--- src/rtl/crank_rate_meter.sv ---
// crank_rate_meter: period-to-rate meter for one active-low crank/wheel sensor.
// Synchronises and debounces the pin, times the interval between falling
// edges, block-averages 2^AVG_LOG intervals and divides SCALE*N by the sum
// with a bit-serial restoring divider. Rate is forced to 0 on timeout.
module crank_rate_meter #(
    parameter int CNT_W    = 32,
    parameter int OUT_W    = 10,
    parameter int SCALE    = 768000,
    parameter int TIMEOUT  = 64000,
    parameter int DEBOUNCE = 2,
    parameter int AVG_LOG  = 0
) (
    input  logic             clock,
    input  logic             nRst,
    input  logic             nPulse,
    output logic [OUT_W-1:0] rate,
    output logic             rate_valid,
    output logic             stale,
    output logic             overrun
);

    localparam int DB_W = (DEBOUNCE < 2) ? 1 : $clog2(DEBOUNCE + 1);
    localparam int AC_W = AVG_LOG + 1;
    localparam int BC_W = $clog2(CNT_W);
    localparam logic [CNT_W-1:0] TMO      = CNT_W'(TIMEOUT);
    localparam logic [CNT_W-1:0] SCALE_V  = CNT_W'(SCALE);
    localparam logic [CNT_W-1:0] DIVIDEND = SCALE_V << AVG_LOG;
    localparam logic [AC_W-1:0]  N_LAST   = AC_W'((1 << AVG_LOG) - 1);

    typedef enum logic [1:0] {S_IDLE, S_DIV, S_DONE} state_t;

    // input path
    logic            sync1, sync2, flt_q, flt_d, flt, ev;
    logic [DB_W-1:0] dcnt;

    // measurement path
    logic [CNT_W-1:0] cnt, acc, acc_nx, pend_dvd, pend_dvs;
    logic [CNT_W:0]   acc_sum;
    logic [AC_W-1:0]  nsmp;
    logic             armed, pend_full, to_hit, capture, submit, take;

    // divider
    state_t           state;
    logic [CNT_W-1:0] quo, rem, dvs;
    logic [CNT_W:0]   shl, dif;
    logic [BC_W-1:0]  bcnt;
    logic             ge;

    // Synchroniser plus debounce: level flips after DEBOUNCE differing samples in a row
    always_ff @(posedge clock or negedge nRst) begin
        if (!nRst) begin
            sync1 <= 1'b1;
            sync2 <= 1'b1;
            flt_q <= 1'b1;
            flt_d <= 1'b1;
            dcnt  <= '0;
        end else begin
            sync1 <= nPulse;
            sync2 <= sync1;
            flt_d <= flt;
            if (DEBOUNCE != 0) begin
                if (sync2 != flt_q) begin
                    if (dcnt == DB_W'(DEBOUNCE - 1)) begin
                        flt_q <= sync2;
                        dcnt  <= '0;
                    end else begin
                        dcnt <= dcnt + 1'b1;
                    end
                end else begin
                    dcnt <= '0;
                end
            end
        end
    end

    assign flt = (DEBOUNCE == 0) ? sync2 : flt_q;
    assign ev  = flt_d & ~flt;

    // An event always beats a coincident timeout
    assign to_hit  = !ev && (cnt == TMO - 1'b1);
    assign capture = ev && armed;
    assign submit  = capture && (nsmp == N_LAST);
    assign take    = (state == S_IDLE) && pend_full;
    assign acc_sum = {1'b0, acc} + {1'b0, cnt};
    assign acc_nx  = acc_sum[CNT_W] ? '1 : acc_sum[CNT_W-1:0];

    // Interval counter, arming, block accumulator and the single pending slot
    always_ff @(posedge clock or negedge nRst) begin
        if (!nRst) begin
            cnt       <= '0;
            armed     <= 1'b0;
            acc       <= '0;
            nsmp      <= '0;
            pend_full <= 1'b0;
            pend_dvd  <= '0;
            pend_dvs  <= '0;
            overrun   <= 1'b0;
        end else begin
            if (ev)              cnt <= CNT_W'(1);
            else if (cnt != TMO) cnt <= cnt + 1'b1;

            if (ev)          armed <= 1'b1;
            else if (to_hit) armed <= 1'b0;

            if (to_hit) begin
                acc       <= '0;
                nsmp      <= '0;
                pend_full <= 1'b0;
            end else begin
                if (submit) begin
                    acc      <= '0;
                    nsmp     <= '0;
                    pend_dvd <= DIVIDEND;
                    pend_dvs <= acc_nx;
                    if (pend_full && !take) overrun <= 1'b1;
                end else if (capture) begin
                    acc  <= acc_nx;
                    nsmp <= nsmp + 1'b1;
                end
                if (submit)    pend_full <= 1'b1;
                else if (take) pend_full <= 1'b0;
            end
        end
    end

    assign shl = {rem, quo[CNT_W-1]};
    assign dif = shl - {1'b0, dvs};
    assign ge  = !dif[CNT_W];

    // Divider FSM and registered outputs; timeout aborts any division in flight
    always_ff @(posedge clock or negedge nRst) begin
        if (!nRst) begin
            state      <= S_IDLE;
            quo        <= '0;
            rem        <= '0;
            dvs        <= '0;
            bcnt       <= '0;
            rate       <= '0;
            rate_valid <= 1'b0;
            stale      <= 1'b1;
        end else begin
            rate_valid <= 1'b0;
            if (to_hit) begin
                state      <= S_IDLE;
                rate       <= '0;
                rate_valid <= 1'b1;
                stale      <= 1'b1;
            end else begin
                case (state)
                    S_IDLE: if (pend_full) begin
                        quo   <= pend_dvd;
                        dvs   <= pend_dvs;
                        rem   <= '0;
                        bcnt  <= BC_W'(CNT_W - 1);
                        state <= S_DIV;
                    end
                    S_DIV: begin
                        rem  <= ge ? dif[CNT_W-1:0] : shl[CNT_W-1:0];
                        quo  <= {quo[CNT_W-2:0], ge};
                        bcnt <= bcnt - 1'b1;
                        if (bcnt == '0) state <= S_DONE;
                    end
                    S_DONE: begin
                        rate       <= (|quo[CNT_W-1:OUT_W]) ? '1 : quo[OUT_W-1:0];
                        rate_valid <= 1'b1;
                        stale      <= 1'b0;
                        state      <= S_IDLE;
                    end
                    default: state <= S_IDLE;
                endcase
            end
        end
    end

endmodule

--- config.mk ---
export PLATFORM = asap7
export DESIGN_NAME = crank_rate_meter
export DESIGN_NICKNAME = d
export VERILOG_FILES = /design/src/rtl/crank_rate_meter.sv
export SDC_FILE = /design/constraint.sdc
export NUM_CORES = 1
export LEC_CHECK = 0
export BUFFER_PORTS_ARGS = -buffer_cell BUFx3_ASAP7_75t_R
export CORE_AREA = 1 1 25.1 19.3
export CORNER = TC
export CTS_BUF_LIST = BUFx4_ASAP7_75t_R BUFx8_ASAP7_75t_R
export DETAILED_ROUTE_END_ITERATION = 10
export DIE_AREA = 0 0 26.1 20.3
export GPL_TIMING_DRIVEN = 0
export HOLD_SLACK_MARGIN = 2.0
export PLACE_DENSITY = 0.66
export SYNTH_ARGS = -nofsm -noshare
export SYNTH_HDL_FRONTEND = slang
export SYNTH_SLANG_ARGS = --single-unit
--- constraint.sdc ---
# times in ps, capacitances in fF
create_clock -name clock -period 736 [get_ports clock]
set_input_delay 147.2 -clock clock [delete_from_list [all_inputs] [get_ports clock]]
set_output_delay 147.2 -clock clock [all_outputs]
set_load 0.5 [all_outputs]
## Word level (Yosys, flattened, before mapping)

Cells that the tools add are included.

| operators by class | value |
|---|---|
| reductions and logical operators | 23 |
| bitwise operators | 4 |
| mux-type cells | 34 |
| equality and inequality tests | 9 |
| add/subtract/negate cells | 6 |

Operator list:

| operator | count |
|---|---|
| $mux W32 | 9 |
| $pmux W32 S2 | 2 |
| $add A32 B32 Y33 | 1 |
| $sub A33 B32 Y33 | 1 |
| $add A32 B1 Y32 const B | 1 |
| $eq A32 B16 Y1 const B | 1 |
| $ne A32 B16 Y1 const B | 1 |
| $mux W10 | 3 |
| $reduce_or A22 Y1 | 1 |
| $mux W1 | 12 |
| $mux W2 | 5 |
| $pmux W5 S2 | 1 |
| $reduce_and A3 Y1 | 3 |
| $reduce_bool A2 Y1 | 4 |
| $ne A3 B3 Y1 const B | 2 |
| $reduce_and A2 Y1 | 3 |
| $reduce_bool A3 Y1 | 2 |
| $logic_and A1 B1 Y1 | 5 |
| $logic_not A5 Y1 | 1 |
| $mux W5 | 1 |
| $sub A5 B1 Y5 const B | 1 |
| $eq A2 B1 Y1 const B | 2 |
| $pmux W2 S2 | 1 |
| $logic_not A1 Y1 | 3 |
| other kinds (8) | 10 |

| storage, ports and cells | value |
|---|---|
| output and inout bits | 13 |
| word-level logic and storage cells | 97 |
| bits in registers | 222 |
| input bits | 3 |

## Logic depth before layout (Yosys ltp)

| depth | value |
|---|---|
| depth in word-level cells | 6 |
| depth in mapped cells | 14 |
| mapped depth without buffers | 12 |

## Least setup slack after synthesis

OpenSTA, ideal clock, no wires.

| timing | value |
|---|---|
| path kind | reg-to-reg |
| from | reg cnt[1] |
| to | reg cnt[31] |
| data arrival time | 526.4 ps |
| setup time | 18.5 ps |
| stages on the path, launching flop included | 13 |
| slack | 191.1 ps |
| buffers on the path | 2 |
| clock period less this slack | 544.9 ps |
| data required time | 717.5 ps |
| cell sequence | DFFASRHQNx1 OR5x1 BUFx3 OR4x1 BUFx3 OR3x2 OR5x1 OR3x1 OR3x1 OR3x1 OR2x2 XOR2x2 AND2x4 |

| between the ends | value |
|---|---|
| word-level cells in the longest chain between the ends | 3 |
| elaborated cells between the ends (all ways) | 5 |
| classes of those cells | add/sub (1); eq/ne (1); mux (2); reduce/logical (1) |

Ends and longest elaborated chain:

| element | RTL line | RTL |
|---|---|---|
| from (decl) | 37 | `logic [CNT_W-1:0] cnt, acc, acc_nx, pend_dvd, pend_dvs;` |
| from (signal assigned) | 100 | `else if (cnt != TMO) cnt <= cnt + 1'b1;` |
| $add A32 B1 Y32 | 100 |  |
| $mux W32 | 100 |  |
| $mux W32 | 99 | `if (ev) cnt <= CNT_W'(1);` |

Parallel ways exist; a longest one is shown, timed or not. The select of a mux whose other input is x is not followed.
A chain may end at the register's enable or synchronous reset.

## Final worst setup path

Same ends and word-level chain as after synthesis.

==> reports/results.txt <==
Status: finished clean
Seq cells post-synth: 222
Worst slack, placed: 158 ps
R2R depth: 12
Final setup vio count: 0
Max Clock Freq: 1690 MHz
Synth Warn #: 1
Hold buffer count at cts: 0
CP required: 802 ps
Worst hold path class: flop to flop
Lkg Pwr: 182 nW
Rel. slew slack: 0.472
Dominant cell type by area after synthesis: DFFASRHQNx1
Crit share post-route: 0.804
Unrepaired setup endpoints after global routing: false
Cells after Synth: 1514
Seq. cell area: 84.2 um^2
Crit path arrival time: 658 ps
Post-DR wirelength/cell: 2.39 um
Post-CTS Resized: 0
Mapped Avg Cell Area: 0.142 um^2
Starting DRT DRC Count: 340
Cts bufs inserted: 27
TritonCTS clock tree: done
Placer Congestion: 0.579
GRT overflow: 0
Clock root cell: BUFx8
Worst Setup End Kind: flop
Top cell type's share of synthesized area: 0.391
Synth async-reset ratio: 1.00
Worst setup margin: 144 ps
Worst-path clk slew: 16 ps
Post-layout net count: 1786
Height of the die: 20.3 um
Num Clock Sinks: 222
Placed inst area: 231 um^2
Final ANT Viol Nets: 0
DR vias/cell: 7.93
Power per cell area: 9350 nW/um^2
Multi-input gate area: 117 um^2
Max-Cap Viols: 0
Placed insts: 1886
Share of layout cells above drive strength 1: 0.367
Clock skew: 7.55 ps
Post-CTS Setup Bufs: 0
# diodes: 0
First-pass GRT wire length: 7190 um
Sequential share of the synthesized area: 0.391
Area of the die: 530 um^2
IO buf count: 15
Core area: 435 um^2
WHS Path Cells: 1
Largest net degree at the start of global routing: 80
Synth top area cells: DFFASRHQNx1 (39%), XNOR2x2 (6.3%), OA21x2 (5.7%)
Drc violations: 0
Synth Flop Type: DFFASRHQNx1
Mapped Area: 215 um^2
Area growth syn-to-layout: 10.6%
DP HPWL: 3480 um
Worst Path Max Fanout: 8
Post-Route WL: 4630 um
Vias in the first global route: 13400
Register-to-register setup slack: 144 ps
Final Cell Area: 238 um^2
I/O pins: 16
Non-filler cells, final: 1935
GRT Total Usage: 0.104
Final Hold Viols: 0
VDD IR-drop max: 0.00343 V
Worst Setup Path Type: flop to flop
CTS HTree Levels: 1
Measured slew at the worst slew-check pin: 169 ps
Initial core utilization: 0.495
Die width: 26.1 um
Max-slew violation count: 0
Setup TNS: 0 ps
Max Root-Sink Buffers: 3
Most frequent cells in the layout: DFFASRHQNx1 (222), TIEHIx1 (222), INVx1 (158), OA21x2 (120), NAND2x1 (98)
Distinct cells, synth: 41
# fillers: 2285
Routed vias: 15300
Final worst path period need: 592 ps
Core Rows: 67
First-pass iteration count of the detailed router: 4
Critical Path Source Type: flop
Clock latency on the worst-skew pair: 87 ps
## metrics by stage
| step | total power, mW | util | hold slack, ps |
|---|---|---|---|
| after CTS | 2.22 | 0.547 | 47.0 |
| after detailed placement | 1.92 | 0.531 | 47.2 |
| final | 2.22 | 0.547 | 47.0 |
| after global routing | 2.31 | 0.547 | 47.8 |
| after floorplan | 1.75 | - | 46.6 |
| after global placement | 1.91 | 0.529 | 47.5 |
## state kept, by name, summed over array words and instances, names as in the netlist
signal	cells
stale	1
pend_dvs	32
pend_dvd	1
rate	10
rem	32
bcnt	5
state	2
dcnt	2
rate_valid	1
overrun	1
sync1	1
nsmp	1
flt	1
armed	1
cnt	32
sync2	1
flt_d	1
dvs	32
acc	32
quo	32
pend_full	1
## cells by family after synthesis
kind of cell	Yosys count	synth area share
AO/OA/AOI/OAI	415	0.225
adder cells (fa/ha/maj)	50	0.0312
other	1	0.000203
XOR/XNOR	139	0.104
buffers and inverters	246	0.0623
AND/OR/NAND/NOR	441	0.186
flip-flops	222	0.391
## area by class of cell
type                    count  area share
multi-input cells        1045       0.494
flip-flops and latches    222       0.354
tie cells                 222      0.0408
inverters                 158      0.0291
plain buffers              88      0.0273
clock buffers              40      0.0267
well taps                 134      0.0164
repair buffers             17     0.00944
clock inverters             9     0.00251
## cells in the mapped netlist, drive strengths merged (6+ instances only)
cell type and instances:
AND4 19, NAND2 98, AO221 20, AO21 68
OA222 8, OR2 53, OA31 6, INV 158
AND2 90, DFFASRHQN 222, XNOR2 84, MAJ 48
OAI22 26, AND3 52, AOI21 19, OA21 120
OA211 32, AO32 35, NOR2 21, XOR2 55
AO22 15, OR4 10, OR3 78, OAI21 47
BUF 88
## power by group
part / leakage [nW] / total [mW] / switching, mW / internal (mW)
combinational: 136 / 1.28 / 0.605 / 0.679
sequential: 36.8 / 0.641 / 0.144 / 0.497
clock: 9.06 / 0.299 / 0.132 / 0.167
## worst max-delay path, stage by stage (launching register included)
cell and delay, ps:
DFFASRHQNx1 94, OR5x1 54, BUFx3 26, OR4x1 38
BUFx3 26, OR3x2 49, OR5x1 65, OR3x1 44
OR3x1 45, OR3x1 41, OR2x2 29, XOR2x2 35
AND2x4 18
## per-layer routing
metal  up-vias  global-route usage  wire (um)  part of all wire
M4          64              0.0186        432             0.093
M7           -                   0          0                 0
M3         827               0.189       2060              0.44
M2        8906               0.294       2060              0.45
M6           0                   0          0                 0
M1        5547                   -          -                 -
M5           0              0.0119         75             0.016
## path summary, 6_finish.rpt
| kind | endpoint | start |
|---|---|---|
| setup / recovery | cnt[31] | cnt[1] |
| hold / removal | sync2 | sync1 |
| setup reg to reg | cnt[31] | cnt[1] |
| hold reg to reg | sync2 | sync1 |
| max in group asynchronous | stale | nRst |
| min in group asynchronous | cnt[26] | nRst |
Power figures use the tool's default switching activity.
